The PDK used here is ASAP7 with modified .lib files: the timing, capacitance and power values were changed, while the .lef, .gds and wire RC files are unchanged. All results below are for the modified .lib, and differ from what the original PDK gives.

**config.mk**
```make
export PLATFORM = asap7
export DESIGN_NAME = vga_timing_gen_flat
export DESIGN_NICKNAME = d
export VERILOG_FILES = /design/src/rtl/vga_pkg.sv /design/src/rtl/vga_timing_gen_if.sv /design/src/rtl/vga_axis_counter.sv /design/src/rtl/vga_timing_gen.sv /design/src/flat_wrapper.sv
export SDC_FILE = /design/constraint.sdc
export NUM_CORES = 1
export LEC_CHECK = 0
export BUFFER_PORTS_ARGS = -buffer_cell BUFx2_ASAP7_75t_R
export CORE_MARGIN = 2
export CORE_UTILIZATION = 58
export CORNER = TC
export DETAILED_ROUTE_END_ITERATION = 8
export PLACE_DENSITY_LB_ADDON = 0.15
export SLEW_MARGIN = 20
export SYNTH_ARGS = -nofsm -noshare
export SYNTH_HDL_FRONTEND = slang
export SYNTH_SLANG_ARGS = --single-unit
export TC_NLDM_LIB_FILES = /design/modified/asap7sc7p5t_AO_RVT_TT_nldm_211120.lib /design/modified/asap7sc7p5t_INVBUF_RVT_TT_nldm_220122.lib /design/modified/asap7sc7p5t_OA_RVT_TT_nldm_211120.lib /design/modified/asap7sc7p5t_SIMPLE_RVT_TT_nldm_211120.lib /design/modified/asap7sc7p5t_SEQ_RVT_TT_nldm_220123.lib
export TNS_END_PERCENT = 100
```
**constraint.sdc**
```tcl
# times in ps, capacitances in fF
create_clock -name clk -period 1230 [get_ports clk]
set_clock_uncertainty 15 [all_clocks]
set_input_delay 0 -clock clk [delete_from_list [all_inputs] [get_ports clk]]
set_output_delay 0 -clock clk [all_outputs]
set_load 5 [all_outputs]
```
**src/rtl/vga_pkg.sv**
```systemverilog
// Shared VGA timing constants and helpers for the raster engine.
package vga_pkg;

  // 640x480@60, 25.175 MHz pixel clock
  localparam int VGA640_H_ACTIVE = 640;
  localparam int VGA640_H_FP     = 16;
  localparam int VGA640_H_SYNC   = 96;
  localparam int VGA640_H_BP     = 48;
  localparam int VGA640_V_ACTIVE = 480;
  localparam int VGA640_V_FP     = 10;
  localparam int VGA640_V_SYNC   = 2;
  localparam int VGA640_V_BP     = 33;

  // 800x600@60, 40 MHz pixel clock, positive syncs
  localparam int VGA800_H_ACTIVE = 800;
  localparam int VGA800_H_FP     = 40;
  localparam int VGA800_H_SYNC   = 128;
  localparam int VGA800_H_BP     = 88;
  localparam int VGA800_V_ACTIVE = 600;
  localparam int VGA800_V_FP     = 1;
  localparam int VGA800_V_SYNC   = 4;
  localparam int VGA800_V_BP     = 23;

  function automatic int vga_total(input int a, input int b, input int c, input int d);
    return a + b + c + d;
  endfunction

endpackage

```
**src/rtl/vga_timing_gen_if.sv**
```systemverilog
// Window/select controls in, video timing and colour out.
interface vga_timing_gen_if #(
  parameter int CW      = 11,
  parameter int COLOR_W = 4
);
  logic [CW-1:0]      win_x0;
  logic [CW-1:0]      win_x1;
  logic [CW-1:0]      win_y0;
  logic [CW-1:0]      win_y1;
  logic               sel_r;
  logic               sel_g;
  logic               sel_b;
  logic               hs;
  logic               vs;
  logic               de;
  logic [CW-1:0]      x;
  logic [CW-1:0]      y;
  logic [COLOR_W-1:0] r;
  logic [COLOR_W-1:0] g;
  logic [COLOR_W-1:0] b;
  logic               frame_start;

  modport master (
    output win_x0, win_x1, win_y0, win_y1, sel_r, sel_g, sel_b,
    input  hs, vs, de, x, y, r, g, b, frame_start
  );

  modport slave (
    input  win_x0, win_x1, win_y0, win_y1, sel_r, sel_g, sel_b,
    output hs, vs, de, x, y, r, g, b, frame_start
  );
endinterface

```
**src/rtl/vga_axis_counter.sv**
```systemverilog
// One raster axis: counts 0..TOTAL-1 on enable and flags the last position.
module vga_axis_counter #(
  parameter int W     = 11,
  parameter int TOTAL = 800
) (
  input  logic         clk,
  input  logic         rst,
  input  logic         en,
  output logic [W-1:0] cnt,
  output logic         term
);
  localparam logic [W-1:0] LAST = W'(TOTAL - 1);

  assign term = (cnt == LAST);

  always_ff @(posedge clk) begin
    if (rst)
      cnt <= '0;
    else if (en)
      cnt <= term ? '0 : cnt + W'(1);
  end
endmodule

```
**src/rtl/vga_timing_gen.sv**
```systemverilog
// VGA raster engine: pixel divider, H/V counters, sync/DE generation and
// a frame-synchronous windowed solid-colour fill, all outputs registered.
module vga_timing_gen
  import vga_pkg::*;
#(
  parameter int CLK_DIV  = 2,
  parameter int H_ACTIVE = VGA640_H_ACTIVE,
  parameter int H_FP     = VGA640_H_FP,
  parameter int H_SYNC   = VGA640_H_SYNC,
  parameter int H_BP     = VGA640_H_BP,
  parameter int V_ACTIVE = VGA640_V_ACTIVE,
  parameter int V_FP     = VGA640_V_FP,
  parameter int V_SYNC   = VGA640_V_SYNC,
  parameter int V_BP     = VGA640_V_BP,
  parameter bit HS_POL   = 1'b0,
  parameter bit VS_POL   = 1'b0,
  parameter int COLOR_W  = 4,
  parameter int CW       = 11
) (
  input logic             clk,
  input logic             rst,
  vga_timing_gen_if.slave vif
);
  localparam int H_TOTAL = vga_total(H_ACTIVE, H_FP, H_SYNC, H_BP);
  localparam int V_TOTAL = vga_total(V_ACTIVE, V_FP, V_SYNC, V_BP);
  localparam logic [CW-1:0] H_ACT  = CW'(H_ACTIVE);
  localparam logic [CW-1:0] V_ACT  = CW'(V_ACTIVE);
  localparam logic [CW-1:0] HS_BEG = CW'(H_ACTIVE + H_FP);
  localparam logic [CW-1:0] HS_END = CW'(H_ACTIVE + H_FP + H_SYNC);
  localparam logic [CW-1:0] VS_BEG = CW'(V_ACTIVE + V_FP);
  localparam logic [CW-1:0] VS_END = CW'(V_ACTIVE + V_FP + V_SYNC);
  localparam int DW = (CLK_DIV > 1) ? $clog2(CLK_DIV) : 1;

  logic               pix_ce;
  logic [CW-1:0]      hc, vc;
  logic               h_term, v_term;
  logic [CW-1:0]      sx0, sx1, sy0, sy1;
  logic               active, in_win, hs_n, vs_n;
  logic [COLOR_W-1:0] r_n, g_n, b_n;

  generate
    if (CLK_DIV == 1) begin : g_nodiv
      assign pix_ce = 1'b1;
    end else begin : g_div
      logic [DW-1:0] div;
      assign pix_ce = (div == DW'(CLK_DIV - 1));
      always_ff @(posedge clk) begin
        if (rst || pix_ce) div <= '0;
        else               div <= div + DW'(1);
      end
    end
  endgenerate

  vga_axis_counter #(.W(CW), .TOTAL(H_TOTAL)) u_hcnt (
    .clk(clk), .rst(rst), .en(pix_ce), .cnt(hc), .term(h_term)
  );

  vga_axis_counter #(.W(CW), .TOTAL(V_TOTAL)) u_vcnt (
    .clk(clk), .rst(rst), .en(pix_ce & h_term), .cnt(vc), .term(v_term)
  );

  assign active = (hc < H_ACT) && (vc < V_ACT);
  assign in_win = active && (hc >= sx0) && (hc <= sx1) && (vc >= sy0) && (vc <= sy1);
  assign hs_n   = ((hc >= HS_BEG) && (hc < HS_END)) ? HS_POL : ~HS_POL;
  assign vs_n   = ((vc >= VS_BEG) && (vc < VS_END)) ? VS_POL : ~VS_POL;

  always_comb begin
    r_n = '0;
    g_n = '0;
    b_n = '0;
    if (in_win) begin
      if (vif.sel_r)      r_n = '1;
      else if (vif.sel_g) g_n = '1;
      else if (vif.sel_b) b_n = '1;
    end
  end

  always_ff @(posedge clk) begin
    if (rst) begin
      vif.hs          <= ~HS_POL;
      vif.vs          <= ~VS_POL;
      vif.de          <= 1'b0;
      vif.x           <= '0;
      vif.y           <= '0;
      vif.r           <= '0;
      vif.g           <= '0;
      vif.b           <= '0;
      vif.frame_start <= 1'b0;
      sx0 <= '0;
      sx1 <= '0;
      sy0 <= '0;
      sy1 <= '0;
    end else begin
      vif.frame_start <= pix_ce && (hc == '0) && (vc == '0);
      if (pix_ce) begin
        vif.hs <= hs_n;
        vif.vs <= vs_n;
        vif.de <= active;
        vif.x  <= active ? hc : '0;
        vif.y  <= active ? vc : '0;
        vif.r  <= r_n;
        vif.g  <= g_n;
        vif.b  <= b_n;
        // Window only moves between frames so a live update cannot tear the image.
        if (h_term && v_term) begin
          sx0 <= vif.win_x0;
          sx1 <= vif.win_x1;
          sy0 <= vif.win_y0;
          sy1 <= vif.win_y1;
        end
      end
    end
  end
endmodule

```
**src/flat_wrapper.sv**
```systemverilog
// flat-port wrapper written by rule: the top's interface ports become plain ports
module vga_timing_gen_flat import vga_pkg::*;
#(
  parameter int CLK_DIV  = 2,
  parameter int H_ACTIVE = VGA640_H_ACTIVE,
  parameter int H_FP     = VGA640_H_FP,
  parameter int H_SYNC   = VGA640_H_SYNC,
  parameter int H_BP     = VGA640_H_BP,
  parameter int V_ACTIVE = VGA640_V_ACTIVE,
  parameter int V_FP     = VGA640_V_FP,
  parameter int V_SYNC   = VGA640_V_SYNC,
  parameter int V_BP     = VGA640_V_BP,
  parameter bit HS_POL   = 1'b0,
  parameter bit VS_POL   = 1'b0,
  parameter int COLOR_W  = 4,
  parameter int CW       = 11
)
  (clk, rst, vif_win_x0, vif_win_x1, vif_win_y0, vif_win_y1, vif_sel_r, vif_sel_g, vif_sel_b, vif_hs, vif_vs, vif_de, vif_x, vif_y, vif_r, vif_g, vif_b, vif_frame_start);
  vga_timing_gen_if #(.CW(CW), .COLOR_W(COLOR_W)) vif_i ();
  input logic clk;
  input logic rst;
  input wire logic [$bits(vif_i.win_x0)-1:0] vif_win_x0;
  input wire logic [$bits(vif_i.win_x1)-1:0] vif_win_x1;
  input wire logic [$bits(vif_i.win_y0)-1:0] vif_win_y0;
  input wire logic [$bits(vif_i.win_y1)-1:0] vif_win_y1;
  input wire logic [$bits(vif_i.sel_r)-1:0] vif_sel_r;
  input wire logic [$bits(vif_i.sel_g)-1:0] vif_sel_g;
  input wire logic [$bits(vif_i.sel_b)-1:0] vif_sel_b;
  output wire logic [$bits(vif_i.hs)-1:0] vif_hs;
  output wire logic [$bits(vif_i.vs)-1:0] vif_vs;
  output wire logic [$bits(vif_i.de)-1:0] vif_de;
  output wire logic [$bits(vif_i.x)-1:0] vif_x;
  output wire logic [$bits(vif_i.y)-1:0] vif_y;
  output wire logic [$bits(vif_i.r)-1:0] vif_r;
  output wire logic [$bits(vif_i.g)-1:0] vif_g;
  output wire logic [$bits(vif_i.b)-1:0] vif_b;
  output wire logic [$bits(vif_i.frame_start)-1:0] vif_frame_start;
  assign vif_i.win_x0 = vif_win_x0;
  assign vif_i.win_x1 = vif_win_x1;
  assign vif_i.win_y0 = vif_win_y0;
  assign vif_i.win_y1 = vif_win_y1;
  assign vif_i.sel_r = vif_sel_r;
  assign vif_i.sel_g = vif_sel_g;
  assign vif_i.sel_b = vif_sel_b;
  assign vif_hs = vif_i.hs;
  assign vif_vs = vif_i.vs;
  assign vif_de = vif_i.de;
  assign vif_x = vif_i.x;
  assign vif_y = vif_i.y;
  assign vif_r = vif_i.r;
  assign vif_g = vif_i.g;
  assign vif_b = vif_i.b;
  assign vif_frame_start = vif_i.frame_start;
  vga_timing_gen #(.CLK_DIV(CLK_DIV), .H_ACTIVE(H_ACTIVE), .H_FP(H_FP), .H_SYNC(H_SYNC), .H_BP(H_BP), .V_ACTIVE(V_ACTIVE), .V_FP(V_FP), .V_SYNC(V_SYNC), .V_BP(V_BP), .HS_POL(HS_POL), .VS_POL(VS_POL), .COLOR_W(COLOR_W), .CW(CW)) u_core (.clk(clk), .rst(rst), .vif(vif_i));
endmodule
```
**asap7_excerpts/config.mk**
```make
# Excerpt of asap7/config.mk
# The design's config.mk overrides what is set with ?=.
export DONT_USE_CELLS          = *x1p*_ASAP7* *xp*_ASAP7*
export DONT_USE_CELLS          += SDF* ICG*
export PLACE_DENSITY ?= 0.60
export MIN_ROUTING_LAYER       ?= M2
export MIN_CLK_ROUTING_LAYER   ?= M4
export MAX_ROUTING_LAYER       ?= M7
```
**asap7_excerpts/tech.lef**
```lef
# Excerpt of asap7/lef/asap7_tech_1x_201209.lef
LAYER M2
  TYPE ROUTING ;
  DIRECTION HORIZONTAL ;
  WIDTH 0.018 ;
  PITCH 0.045 0.036 ;
END M2
LAYER M3
  TYPE ROUTING ;
  DIRECTION VERTICAL ;
  PITCH 0.036 ;
  WIDTH 0.018 ;
END M3
LAYER M4
  TYPE ROUTING ;
  DIRECTION HORIZONTAL ;
  PITCH 0.048 ;
  WIDTH 0.024 ;
END M4
LAYER M5
  TYPE ROUTING ;
  DIRECTION VERTICAL ;
  PITCH 0.048 ;
  WIDTH 0.024 ;
END M5
LAYER M6
  TYPE ROUTING ;
  DIRECTION HORIZONTAL ;
  PITCH 0.064 ;
  WIDTH 0.032 ;
END M6
LAYER M7
  TYPE ROUTING ;
  DIRECTION VERTICAL ;
  PITCH 0.064 ;
  WIDTH 0.032 ;
  TYPE ROUTING ;
  DIRECTION VERTICAL ;
END M7
# Excerpt of asap7/lef/asap7sc7p5t_28_R_1x_220121a.lef
SITE asap7sc7p5t
  CLASS CORE ;
  SIZE 0.054 BY 0.270 ;
END asap7sc7p5t
```
**asap7_excerpts/setRC.tcl**
```tcl
# Excerpt of asap7/setRC.tcl
# Resistance in kohm and capacitance in fF, per um of wire. Final timing uses extracted values instead.
set_layer_rc -layer M2 -resistance 4.62311E-02 -capacitance 1.84542E-01
set_layer_rc -layer M3 -resistance 3.63251E-02 -capacitance 1.53955E-01
set_layer_rc -layer M4 -resistance 2.03083E-02 -capacitance 1.89434E-01
set_layer_rc -layer M5 -resistance 1.93005E-02 -capacitance 1.71593E-01
set_layer_rc -layer M6 -resistance 1.18619E-02 -capacitance 1.76146E-01
set_layer_rc -layer M7 -resistance 1.25311E-02 -capacitance 1.47030E-01
set_wire_rc -signal -resistance 3.23151E-02 -capacitance 1.73323E-01
set_wire_rc -clock -resistance 5.13971E-02 -capacitance 1.44549E-01
```
**asap7_excerpts/modified/cells.lib**
```liberty
/* modified .lib (not the original values) */
/* An excerpt, not the whole library; the values are the modified ones that the flow read. It holds,
   for a selection of cell families, the type with the most instances after synthesis of the first
   run. Some cells of the worst setup path after layout of the first run are included. Delay tables
   are given for some arcs of that path, cut to the rows and columns near its slews and loads. Of an
   arc's conditions, only those that set its delay on the path are kept. Further tables are
   examples, with their first few index points only. All files have the units and conditions of the
   first. Everything else is left out. */
/* /design/modified/asap7sc7p5t_AO_RVT_TT_nldm_211120.lib (modified) */
library (asap7sc7p5t_AO_RVT_TT_nldm_211120) {
  delay_model : table_lookup;
  capacitive_load_unit (1,ff);
  leakage_power_unit : "1pW";
  time_unit : "1ps";
  voltage_unit : "1V";
  nom_voltage : 0.7;
  lu_table_template (delay_template_7x7_x1) {
    variable_1 : input_net_transition;
    variable_2 : total_output_net_capacitance;
  }
  cell (AO22x1_ASAP7_75t_R) {
    area : 0.13122;
    leakage_power () {
      value : 81.1595;
    }
    pin (Y) {
      direction : output;
      function : "(A1 * A2) + (B1 * B2)";
      timing () {
        related_pin : "A1";
        timing_sense : positive_unate;
        timing_type : combinational;
        cell_rise (delay_template_7x7_x1) {
          index_1 ("5, 10");
          index_2 ("0.72, 1.44");
          values ( \
            "34.8754, 40.8311", \
            "36.8401, 42.7914" \
          );
        }
      }
    }
    pin (A1) {
      direction : input;
      capacitance : 0.33969;
    }
    pin (A2) {
      direction : input;
      capacitance : 0.371804;
    }
    pin (B1) {
      direction : input;
      capacitance : 0.361208;
    }
    pin (B2) {
      direction : input;
      capacitance : 0.385332;
    }
  }
}
/* /design/modified/asap7sc7p5t_INVBUF_RVT_TT_nldm_220122.lib (modified) */
library (asap7sc7p5t_INVBUF_RVT_TT_nldm_211120) {
  lu_table_template (delay_template_7x7_x1) {
    variable_1 : input_net_transition;
    variable_2 : total_output_net_capacitance;
  }
  cell (BUFx16f_ASAP7_75t_R) {
    area : 0.32076;
    pin (Y) {
      direction : output;
      function : "A";
      timing () {
        related_pin : "A";
        timing_sense : positive_unate;
        timing_type : combinational;
        cell_fall (delay_template_7x7_x1) {
          index_1 ("20, 40, 80");
          index_2 ("11.52, 23.04, 46.08, 92.16");
          values ( \
            "38.5533, 43.6601, 52.3852, 68.2977", \
            "48.478, 53.6651, 62.4165, 78.247", \
            "62.646, 68.2025, 77.2508, 93.3202" \
          );
        }
      }
    }
    pin (A) {
      direction : input;
      capacitance : 2.41213;
    }
  }
  cell (BUFx2_ASAP7_75t_R) {
    area : 0.0729;
    leakage_power () {
      value : 96.8625;
    }
    pin (Y) {
      direction : output;
      function : "A";
    }
    pin (A) {
      direction : input;
      capacitance : 0.550307;
    }
  }
  cell (INVx1_ASAP7_75t_R) {
    area : 0.04374;
    leakage_power () {
      value : 35.2996;
    }
    pin (Y) {
      direction : output;
      function : "!A";
      timing () {
        related_pin : "A";
        timing_sense : negative_unate;
        timing_type : combinational;
        cell_rise (delay_template_7x7_x1) {
          index_1 ("40, 80, 160");
          index_2 ("1.44, 2.88, 5.76, 11.52");
          values ( \
            "27.1152, 36.9893, 52.3501, 81.892", \
            "36.8415, 50.7503, 71.1587, 102.119", \
            "50.1792, 69.5099, 97.9497, 138.991" \
          );
        }
      }
    }
    pin (A) {
      direction : input;
      capacitance : 0.495942;
    }
  }
}
/* /design/modified/asap7sc7p5t_OA_RVT_TT_nldm_211120.lib (modified) */
library (asap7sc7p5t_OA_RVT_TT_nldm_211120) {
  lu_table_template (delay_template_7x7_x1) {
    variable_1 : input_net_transition;
    variable_2 : total_output_net_capacitance;
  }
  power_lut_template (power_template_7x7_x1) {
    variable_1 : input_transition_time;
    variable_2 : total_output_net_capacitance;
  }
  cell (OA211x2_ASAP7_75t_R) {
    area : 0.11664;
    leakage_power () {
      value : 141.017;
    }
    pin (Y) {
      direction : output;
      function : "(A1 * B * C) + (A2 * B * C)";
      timing () {
        related_pin : "B";
        timing_sense : positive_unate;
        timing_type : combinational;
        when : "(A1 * !A2 * C)";
        cell_rise (delay_template_7x7_x1) {
          index_1 ("10, 20, 40");
          index_2 ("1.44, 2.88");
          values ( \
            "33.7915, 38.7619", \
            "36.6617, 41.6297", \
            "42.3302, 47.2067" \
          );
        }
      }
      internal_power () {
        related_pin : "C";
        when : "(!A1 * A2 * B)";
        rise_power (power_template_7x7_x1) {
          index_1 ("5, 10");
          index_2 ("1.44, 2.88");
          values ( \
            "0.142312, 0.146986", \
            "0.140821, 0.145601" \
          );
        }
      }
    }
    pin (A1) {
      direction : input;
      capacitance : 0.453926;
    }
    pin (A2) {
      direction : input;
      capacitance : 0.480724;
    }
    pin (B) {
      direction : input;
      capacitance : 0.366245;
    }
    pin (C) {
      direction : input;
      capacitance : 0.376142;
    }
  }
}
/* /design/modified/asap7sc7p5t_SIMPLE_RVT_TT_nldm_211120.lib (modified) */
library (asap7sc7p5t_SIMPLE_RVT_TT_nldm_211120) {
  lu_table_template (delay_template_7x7_x1) {
    variable_1 : input_net_transition;
    variable_2 : total_output_net_capacitance;
  }
  power_lut_template (power_template_7x7_x1) {
    variable_1 : input_transition_time;
    variable_2 : total_output_net_capacitance;
  }
  cell (AND3x1_ASAP7_75t_R) {
    area : 0.08748;
    leakage_power () {
      value : 56.4256;
    }
    pin (Y) {
      direction : output;
      function : "(A * B * C)";
      timing () {
        related_pin : "B";
        timing_sense : positive_unate;
        timing_type : combinational;
        cell_rise (delay_template_7x7_x1) {
          index_1 ("40, 80");
          index_2 ("1.44, 2.88");
          values ( \
            "42.6261, 50.8033", \
            "49.9547, 58.2854" \
          );
        }
      }
    }
    pin (A) {
      direction : input;
      capacitance : 0.631038;
    }
    pin (B) {
      direction : input;
      capacitance : 0.591726;
    }
    pin (C) {
      direction : input;
      capacitance : 0.59095;
    }
  }
  cell (MAJx2_ASAP7_75t_R) {
    area : 0.13122;
    leakage_power () {
      value : 135.682;
    }
    pin (Y) {
      direction : output;
      function : "(A * B) + (A * C) + (B * C)";
      timing () {
        related_pin : "A";
        timing_sense : positive_unate;
        timing_type : combinational;
        cell_rise (delay_template_7x7_x1) {
          index_1 ("5, 10, 20");
          index_2 ("1.44, 2.88, 5.76");
          values ( \
            "21.1523, 24.9057, 31.2787", \
            "22.5922, 26.3381, 32.7108", \
            "25.7495, 29.4808, 35.8528" \
          );
        }
      }
    }
    pin (A) {
      direction : input;
      capacitance : 0.627499;
    }
    pin (B) {
      direction : input;
      capacitance : 1.1841;
    }
    pin (C) {
      direction : input;
      capacitance : 1.00696;
    }
  }
  cell (NAND2x1_ASAP7_75t_R) {
    area : 0.08748;
    leakage_power () {
      value : 96.7096;
    }
    pin (Y) {
      direction : output;
      function : "(!A) + (!B)";
      timing () {
        related_pin : "B";
        timing_sense : negative_unate;
        timing_type : combinational;
        cell_fall (delay_template_7x7_x1) {
          index_1 ("10, 20, 40, 80");
          index_2 ("2.88, 5.76");
          values ( \
            "14.4145, 22.6994", \
            "17.7457, 25.9856", \
            "23.1671, 32.7547", \
            "30.0204, 43.0511" \
          );
        }
      }
      internal_power () {
        related_pin : "B";
        rise_power (power_template_7x7_x1) {
          index_1 ("5, 10");
          index_2 ("0.72, 1.44");
          values ( \
            "0.112459, 0.116933", \
            "0.108035, 0.11154" \
          );
        }
      }
    }
    pin (A) {
      direction : input;
      capacitance : 0.881263;
    }
    pin (B) {
      direction : input;
      capacitance : 0.881395;
    }
  }
  cell (NOR2x1_ASAP7_75t_R) {
    area : 0.08748;
    leakage_power () {
      value : 74.6771;
    }
    pin (Y) {
      direction : output;
      function : "(!A * !B)";
      timing () {
        related_pin : "A";
        timing_sense : negative_unate;
        timing_type : combinational;
        cell_rise (delay_template_7x7_x1) {
          index_1 ("5, 10, 20");
          index_2 ("0.72, 1.44, 2.88");
          values ( \
            "8.64141, 11.2537, 16.3999", \
            "10.0414, 12.6743, 17.8473", \
            "12.2642, 15.1939, 20.3946" \
          );
        }
      }
    }
    pin (A) {
      direction : input;
      capacitance : 0.831129;
    }
    pin (B) {
      direction : input;
      capacitance : 0.844259;
    }
  }
  cell (OR2x2_ASAP7_75t_R) {
    area : 0.08748;
    leakage_power () {
      value : 157.695;
    }
    pin (Y) {
      direction : output;
      function : "(A) + (B)";
    }
    pin (A) {
      direction : input;
      capacitance : 0.456045;
    }
    pin (B) {
      direction : input;
      capacitance : 0.468688;
    }
  }
  cell (OR4x1_ASAP7_75t_R) {
    area : 0.10206;
    pin (Y) {
      direction : output;
      function : "(A) + (B) + (C) + (D)";
      timing () {
        related_pin : "B";
        timing_sense : positive_unate;
        timing_type : combinational;
        cell_fall (delay_template_7x7_x1) {
          index_1 ("20, 40");
          index_2 ("5.76, 11.52, 23.04");
          values ( \
            "63.391, 84.4787, 124.858", \
            "68.3719, 89.4125, 129.764" \
          );
        }
      }
    }
    pin (A) {
      direction : input;
      capacitance : 0.536558;
    }
    pin (B) {
      direction : input;
      capacitance : 0.496669;
    }
    pin (C) {
      direction : input;
      capacitance : 0.492999;
    }
    pin (D) {
      direction : input;
      capacitance : 0.510509;
    }
  }
  cell (TIELOx1_ASAP7_75t_R) {
    area : 0.04374;
    leakage_power () {
      value : 1.1258;
    }
    pin (L) {
      direction : output;
      function : "0";
    }
  }
  cell (XNOR2x2_ASAP7_75t_R) {
    area : 0.16038;
    leakage_power () {
      value : 219.979;
    }
    pin (Y) {
      direction : output;
      function : "(A * B) + (!A * !B)";
      timing () {
        related_pin : "A";
        timing_sense : positive_unate;
        timing_type : combinational;
        when : "B";
        cell_rise (delay_template_7x7_x1) {
          index_1 ("5, 10");
          index_2 ("1.44, 2.88, 5.76");
          values ( \
            "25.4723, 29.7711, 37.1535", \
            "26.8153, 31.1136, 38.4975" \
          );
        }
      }
    }
    pin (A) {
      direction : input;
      capacitance : 0.719765;
    }
    pin (B) {
      direction : input;
      capacitance : 0.695858;
    }
  }
}
/* /design/modified/asap7sc7p5t_SEQ_RVT_TT_nldm_220123.lib (modified) */
library (asap7sc7p5t_SEQ_RVT_TT_nldm_220123) {
  lu_table_template (delay_template_7x7) {
    variable_1 : input_net_transition;
    variable_2 : total_output_net_capacitance;
  }
  power_lut_template (passive_power_template_7x1) {
    variable_1 : input_transition_time;
  }
  cell (DFFHQNx1_ASAP7_75t_R) {
    area : 0.2916;
    leakage_power () {
      value : 133.247;
    }
    pin (QN) {
      direction : output;
      function : "IQN";
      timing () {
        related_pin : "CLK";
        timing_sense : non_unate;
        timing_type : rising_edge;
        cell_fall (delay_template_7x7) {
          index_1 ("20, 40");
          index_2 ("5.76, 11.52");
          values ( \
            "109.229, 138.735", \
            "117.28, 146.808" \
          );
        }
      }
    }
    pin (CLK) {
      direction : input;
      capacitance : 0.41302;
      internal_power () {
        when : "(!D * !QN)";
        fall_power (passive_power_template_7x1) {
          index_1 ("5, 10, 20");
          values ( \
            "0.407424, 0.404988, 0.400799" \
          );
        }
      }
    }
    pin (D) {
      direction : input;
      capacitance : 0.486175;
    }
    ff (IQN,IQNN) {
      clocked_on : "CLK";
      next_state : "!D";
    }
  }
}
```
(results with the modified .lib)
The excerpt's cells in the synthesized netlist of the first run
Instances and area
  DFFHQNx1: number 93, area of all instances 27.119 sq um
  INVx1: number 67, area of all instances 2.931 sq um
  BUFx2: number 62, area of all instances 4.520 sq um
  OA211x2: number 57, area of all instances 6.648 sq um
  NAND2x1: number 57, area of all instances 4.986 sq um
  AO22x1: number 32, area of all instances 4.199 sq um
  AND3x1: number 21, area of all instances 1.837 sq um
  XNOR2x2: number 20, area of all instances 3.208 sq um
  OR2x2: number 10, area of all instances 0.875 sq um
  NOR2x1: number 5, area of all instances 0.437 sq um
  OR4x1: number 4, area of all instances 0.408 sq um
  MAJx2: number 2, area of all instances 0.262 sq um
  TIELOx1: number 1, area of all instances 0.044 sq um
  other types (27): number 116, area of all instances 13.705 sq um
  all cells: number 547, area of all instances 71.180 sq um

Cell delays on the worst setup path of the routed design of the first run
Loads are pin plus wire capacitance. Wire resistance can move a delay away from a plain table lookup.
Launch
  path type: register to register
  clock arrival at the launching flip-flop: 100.4 ps
Arcs
  DFFHQNx1: pins CLK -> QN, transitions rise -> fall, wire delay to the input 0.0 ps, input slew 37.1 ps, fanout 9, load 7.46 fF, cell delay 124.2 ps
  INVx1: pins A -> Y, transitions fall -> rise, wire delay to the input 1.0 ps, input slew 95.5 ps, fanout 5, load 4.06 fF, cell delay 63.3 ps
  AND3x1: pins B -> Y, transitions rise -> rise, wire delay to the input 0.3 ps, input slew 77.7 ps, fanout 3, load 2.23 fF, cell delay 54.0 ps
  NAND2x1: pins B -> Y, transitions rise -> fall, wire delay to the input 0.2 ps, input slew 34.0 ps, fanout 6, load 3.91 fF, cell delay 24.7 ps
  OR4x1: pins B -> Y, transitions fall -> fall, wire delay to the input 0.5 ps, input slew 32.9 ps, fanout 26, load 20.83 fF, cell delay 115.8 ps
  BUFx3: pins A -> Y, transitions fall -> fall, wire delay to the input 8.3 ps, input slew 173.0 ps, fanout 12, load 12.06 fF, cell delay 95.5 ps
  BUFx12f: pins A -> Y, transitions fall -> fall, wire delay to the input 1.8 ps, input slew 54.4 ps, fanout 24, load 20.95 fF, cell delay 51.6 ps
  BUFx16f: pins A -> Y, transitions fall -> fall, wire delay to the input 5.9 ps, input slew 36.5 ps, fanout 30, load 23.65 fF, cell delay 49.0 ps
  NAND2x1: pins B -> Y, transitions fall -> rise, wire delay to the input 8.0 ps, input slew 38.5 ps, fanout 1, load 0.72 fF, cell delay 17.4 ps
  OA211x2: pins B -> Y, transitions rise -> rise, wire delay to the input 0.1 ps, input slew 24.2 ps, fanout 1, load 0.68 fF, cell delay 35.2 ps
  BUFx2: pins A -> Y, transitions rise -> rise, wire delay to the input 0.1 ps, input slew 17.0 ps, fanout 1, load 0.91 fF, cell delay 29.6 ps
End of the path
  arrival: 787.0 ps
  required time: 1299.4 ps
  setup slack: 512.3 ps

(results with the modified .lib)
==> results of run 1 <==
## critical path, cell delays in order, from the launching register on
cell	delay (ps)
DFFHQNx1	124
INVx1	63
AND3x1	54
NAND2x1	25
OR4x1	116
BUFx3	96
BUFx12f	52
BUFx16f	49
NAND2x1	17
OA211x2	35
BUFx2	30
## metal layers
layer  track usage  vias up  wire length (um)
M1               -     2246                 -
M2          0.1894     3075               642
M3          0.1439      359               793
M4         0.02603       57               168
M5         0.02538        2                61
M6               0        0                 2
M7               0        -                 0
## layout make-up
| type | instances | area (um2) |
|---|---|---|
| clock buffer | 13 | 1.589 |
| multi-input combinational | 299 | 33.97 |
| tie | 3 | 0.1312 |
| clock inverter | 3 | 0.2187 |
| inverter | 68 | 3.003 |
| timing repair buffer | 279 | 20.81 |
| sequential | 93 | 27.12 |
| fill | 528 | 29.80 |
| tap | 80 | 2.333 |
## power by group through the flow
stage	registers, mW	clock network, mW	logic (mW)
floorplan	0.0668	0	0.00519
global placement	0.0669	0	0.00758
detailed placement	0.0669	0	0.00762
CTS	0.0640	0.0429	0.0110
global route	0.0640	0.0459	0.0144
finish	0.0640	0.0430	0.0136
## sequential cells by signal, indices dropped and copies added, names as in the netlist
name,flops
u_core.vif.g,1
u_core.sy0,11
u_core.vif.de,1
u_core.vif.r,1
u_core.vif.vs,1
u_core.sy1,11
u_core.vif.frame_start,1
u_core.g_div.div,1
u_core.u_vcnt.cnt,11
u_core.vif.x,10
u_core.vif.b,1
u_core.vif.hs,1
u_core.sx1,11
u_core.vif.y,9
u_core.u_hcnt.cnt,11
u_core.sx0,11
## per-stage QoR
step	power, mW	utilization	setup slack [ps]	area, um2	hold slack, ps
floorplan	0.07199	-	761.2	71.27	-22.87
global placement	0.07452	0.6118	594.0	72.78	17.51
detailed placement	0.07457	0.6118	584.7	72.78	17.29
CTS	0.1180	0.7072	552.5	84.14	-84.72
global route	0.1243	0.7495	497.7	89.17	3.548
finish	0.1206	0.7495	512.3	89.17	8.663
## cells in the mapped netlist (2+ instances only)
cell type  count
OA21x2         5
AOI21x1        2
OA221x2        2
BUFx6f         4
XNOR2x1        2
BUFx3         18
OA211x2       57
AND2x2        10
BUFx2         62
OAI21x1        5
AO22x1        32
XOR2x2         4
OR3x1         10
AND4x1         9
OR4x1          4
NAND2x1       57
XNOR2x2       20
MAJx2          2
AO221x1        4
OA222x2        2
AO32x1         2
AO21x1        12
AOI221x1       3
AND5x1         4
DFFHQNx1      93
AOI22x1        3
AND3x1        21
OR2x2         10
OR5x1          5
AO211x2        3
INVx1         67
NOR2x1         5
## cell usage in the layout (no fill, tap or decap), drive strengths merged, types with 10 or more instances in the layout
master  synthesis  routed
AO21           12      12
AND2           10      10
DFFHQN         93      93
NAND2          57      57
OR2            10      10
AO22           32      32
OR3            10      10
OA211          57      57
XNOR2          22      22
INV            68      71
BUF            86     292
AND3           21      21
## how the worst max path moves through the flow
stage	to	slack, ps	cells past startpoint
after floorplan	u_core.vif.g[2]	761	8
after global placement	u_core.sx1[1]	594	7
after detailed placement	u_core.sx1[0]	585	7
after CTS	u_core.sx1[0]	552	8
after global routing	u_core.sx1[1]	498	10
final	u_core.sx1[1]	512	10
## kinds of logic after synthesis
logic type	after synthesis	synth area share
fa+ha+maj	2	0.003687
flops	93	0.3810
simple gates	135	0.1723
xor+xnor	26	0.05899
buf+inv	154	0.1411
compound gates	136	0.2423
other cells	1	0.0006145
## what timing repair did
action / 4_1_cts / 5_1_grt
hold buffers: 131 / 61
endpoints found under the hold margin: 51 / 47
endpoints found under the setup margin: 0 / 0
==> metrics, run 1 <==
DRC Markers 0; critical path arrival 787 ps; first-pass GRT wire length 2375 um; H-Tree Depth 3; Crit. Startpoint u_core.u_hcnt.cnt[9]; Slew Limit Fails 0; Synth Register Bits 93; Setup crit start kind register; area grow syn2layout 25.28%; Clk pwr share 0.357; Net count, final 802; Gates resized, CTS repair 0; reg2reg start u_core.u_hcnt.cnt[9]; Initial Utilization 0.5983; total of max-cap violations 0; Switch Pwr 35.20 uW; initial DRC count 180; Placed Instances 628; Pwr Density 1352 nW/um2; Critical Path RT 1299 ps; largest area contributor in the netlist DFFHQNx1; setup TNS after final layout 0 ps; Crit Path Category register to register; Tmin final 717.7 ps; routed wire length per instance 1.989 um; placed wire-length estimate 1045 um; Hold Crit Endpoint u_core.u_vcnt.cnt[8]; reg2reg end u_core.sx1[1]; share of cells above drive strength 1 0.5449; DIE WIDTH 15.08 um; sequential power share 0.531; detailed-route via count 5739; DR pass1 iterations 4; Worst VDD drop 1.009 mV; Reg clk slew, reported paths 37 ps; Pint 85.34 uW; sequential fraction of the synthesis area 0.3810; die area 227.3 um2; vias in the first global route 4796; non-filler cells, final 838; top_reg_cell synth DFFHQNx1; share of the synthesized area in the top cell type 0.3810; crit path max fanout 30; worst reg-to-reg path cell count 10; n_diodes 0; I/O Buffers 83; worst min-delay path category primary input to register; combinational cell fraction of total power 0.113; reg2reg setup slack 512 ps; Netlist cell types 40; final hold vios 0; Hold Path Stages 6; Ys Warns 1; GRT Residual Overflow 0; Syn Inst Count 547; Clock Path Buffers 2; Syn Std Cell Area 71.18 um2; Total Routing Usage GR 0.07863; clk sink count 93; root buf cell BUFx4; CP endpoint kind register; Finish-stage setup viols 0; worst slew pin tran 213.3 ps; largest net degree at the start of global routing 65; row count 40; GP Congestion 0.5729; CTS tree built; insertion delay to the later sink of the worst-skew pair 101 ps; final wirelength 1667 um; synth top area cells DFFHQNx1, OA211x2, NAND2x1, BUFx2, AO22x1; Max Freq 1.393 GHz; syn avg cell area 0.1301 um2; Max-slew headroom 0.3333; RSZ-0062 raised after global routing no; crit share post-route 0.5835; FFs w/ async S/R, synth 0; Lkg Pwr 68.49 nW; TritonCTS buffer count 9; Routed Antenna Nets 0; run status completed; # IOs 87; Die Ht 15.08 um; vias per cell 6.848; setup repair bufs after CTS 0; Core Footprint 119.0 um2; hold path startpoint rst; Sw Share 0.2918
Note: power is estimated with default switching activity, not from simulation.
==> run 2: changes to the inputs <==
--- a/config.mk
+++ b/config.mk
@@ -7,7 +7,7 @@
 export LEC_CHECK = 0
 export BUFFER_PORTS_ARGS = -buffer_cell BUFx2_ASAP7_75t_R
 export CORE_MARGIN = 2
-export CORE_UTILIZATION = 58
+export CORE_UTILIZATION = 52
 export CORNER = TC
 export DETAILED_ROUTE_END_ITERATION = 8
 export PLACE_DENSITY_LB_ADDON = 0.15
==> constraint.sdc (replaced) <==
# times in ps, capacitances in fF
create_clock -name clk -period 650 [get_ports clk]
set_clock_uncertainty 15 [all_clocks]
set_input_delay 0 -clock clk [delete_from_list [all_inputs] [get_ports clk]]
set_output_delay 0 -clock clk [all_outputs]
set_load 5 [all_outputs]
(results with the modified .lib)
==> metrics, run 2 (synthesis results as in run 1) <==
run status completed; Layout fillers 630 (+19%); first-pass GRT wire length 2441 um (+2.8%); Routed Antenna Nets 0 (unchanged); Setup crit end u_core.sx0[9]; CP endpoint kind register; Pwr Density 2512 nW/um2 (+86%); RSZ-0062 raised after global routing no; worst reg-to-reg path cell count 8 (-2); most common cell after layout, fill and taps aside BUFx2; Die Ht 15.70 um (+4.1%); share of cells above drive strength 1 0.5415 (-0.003353); GRT Residual Overflow 0 (unchanged); vias per cell 6.696 (-2.2%); worst slew pin tran 171.5 ps (-41.81 ps); Worst VDD drop 1.084 mV (+7.4%); Pint 157.9 uW (+85%); I/O Buffers 83 (unchanged); Lkg Pwr 67.35 nW (-1.7%); Util after Layout 0.6744 (-0.07509); CTS Hold Bufs 131 (unchanged); routed length on M4 163 um (-3.0%); Critical Path RT 720 ps (-579 ps); non-filler cells, final 843 (+0.60%); # IOs 87 (unchanged); GP Congestion 0.5919 (+3.3%); reg2reg start u_core.u_hcnt.cnt[9]; Gates resized, CTS repair 0 (unchanged); worst min-delay path category primary input to register; DRC Markers 0 (unchanged); H-Tree Depth 3 (unchanged); crit share post-route 0.8236 (+0.2401); total of max-cap violations 0 (unchanged); crit path max fanout 68 (+130%); Finish-stage setup viols 0 (unchanged); area grow syn2layout 24.74%; final hold vios 0 (unchanged); Initial Utilization 0.5406 (-0.05764); detailed-route via count 5645 (-1.6%); root buf cell BUFx4; hold path startpoint vif_sel_b; Tmin final 535.4 ps (-182.3 ps); sequential power share 0.543 (+0.012); insertion delay to the later sink of the worst-skew pair 101 ps (about the same); Sw Share 0.2916 (about the same); setup TNS after final layout 0 ps (unchanged); largest net degree at the start of global routing 69 (+6.2%); DIE WIDTH 15.70 um (+4.1%); Crit. Startpoint u_core.u_hcnt.cnt[9]; Crit Path Category register to register; Setup crit start kind register; TritonCTS buffer count 9 (unchanged); Place WS 160.5 ps (-424.2 ps); Total Routing Usage GR 0.07582 (-0.002811); die area 246.5 um2 (+8.4%); final wirelength 1694 um (+1.6%); placed wire-length estimate 1104 um (+5.7%); row count 42 (+5.0%); CTS tree built; Reg clk slew, reported paths 36 ps (about the same); Max-slew headroom 0.4640 (+0.1307); DR pass1 iterations 4 (unchanged); critical path arrival 606 ps (-181 ps); reg2reg setup slack 115 ps (-398 ps); wire length on M2 704 um (+9.7%); setup ws final 114.6 ps (-397.7 ps); Storage cell area 27.12 um2 (unchanged); Clock Path Buffers 2 (unchanged); Net count, final 803 (+0.12%); initial DRC count 130 (-28%); combinational cell fraction of total power 0.116 (+0.003); Core Footprint 131.7 um2 (+11%); Switch Pwr 65.02 uW (+85%); Placed Instances 634 (+0.96%); reg2reg end u_core.sx0[9]; routed wire length per instance 2.009 um (+1.0%); Clk pwr share 0.340 (-0.017); n_diodes 0 (unchanged); DR WL M3 763 um (-3.8%); vias in the first global route 4822 (+0.54%); most frequent cells in the layout BUFx2, DFFHQNx1, INVx1; setup repair bufs after CTS 0 (unchanged); Slew Limit Fails 0 (unchanged); clk sink count 93 (unchanged); Max Freq 1.868 GHz (+34%); area of the multi-input gates 33.97 um2 (unchanged)
run 2: changes by cell type in the layout (fill, tap and decap cells not counted), sizes merged:
cell and delta:
INV +1
run 2: layout make-up:
cell class,count,area share
Clock buffer,12,0.01593
Clock inverter,4,0.001970
Inverter,68,0.03383
Multi-Input combinational cell,299,0.3826
Sequential cell,93,0.3054
Tap cell,84,0.02759
Tie cell,3,0.001478
Timing Repair Buffer,280,0.2312
run 2: power groups by stage:
stage | registers (mW) | clock network [mW] | logic [mW]
2_1_floorplan | 0.126 | 0 | 0.00978
3_3_place_gp | 0.127 | 0 | 0.0146
3_5_place_dp | 0.127 | 0 | 0.0147
4_1_cts | 0.121 | 0.0758 | 0.0211
5_1_grt | 0.121 | 0.0813 | 0.0273
6_report | 0.121 | 0.0759 | 0.0259
run 2: worst min-delay path by stage:
stage	cells after the start	end	slack [ps]
finish	6	u_core.vif.b[2]	11
global route	6	u_core.vif.b[2]	6
CTS	2	u_core.sx0[10]	-84
detailed placement	2	u_core.u_hcnt.cnt[5]	20
global placement	2	u_core.u_vcnt.cnt[8]	19
floorplan	1	u_core.u_vcnt.cnt[6]	-23
run 2: per-stage QoR:
step	cell area (um2)	power, mW	hold WS [ps]
after floorplan	71.27	0.1362	-22.87
after global placement	73.13	0.1413	18.82
after detailed placement	73.13	0.1414	19.66
after CTS	84.27	0.2180	-83.89
after global routing	88.79	0.2298	6.116
final	88.79	0.2230	10.92
run 2: metal layers:
layer  share of wire  GRT usage
M2              0.42     0.1858
M3              0.45     0.1340
M4             0.096    0.02447
M5             0.037    0.02692
M6                 0          0
M7                 0          0
run 2: critical path: stages, from the launching register on:
cell and delay (ps):
DFFHQNx1 124, INVx1 61, AND3x1 55, NAND2x1 27, OR4x1 52, BUFx6f 68, NAND2x1 30, OA211x2 38
BUFx2 29
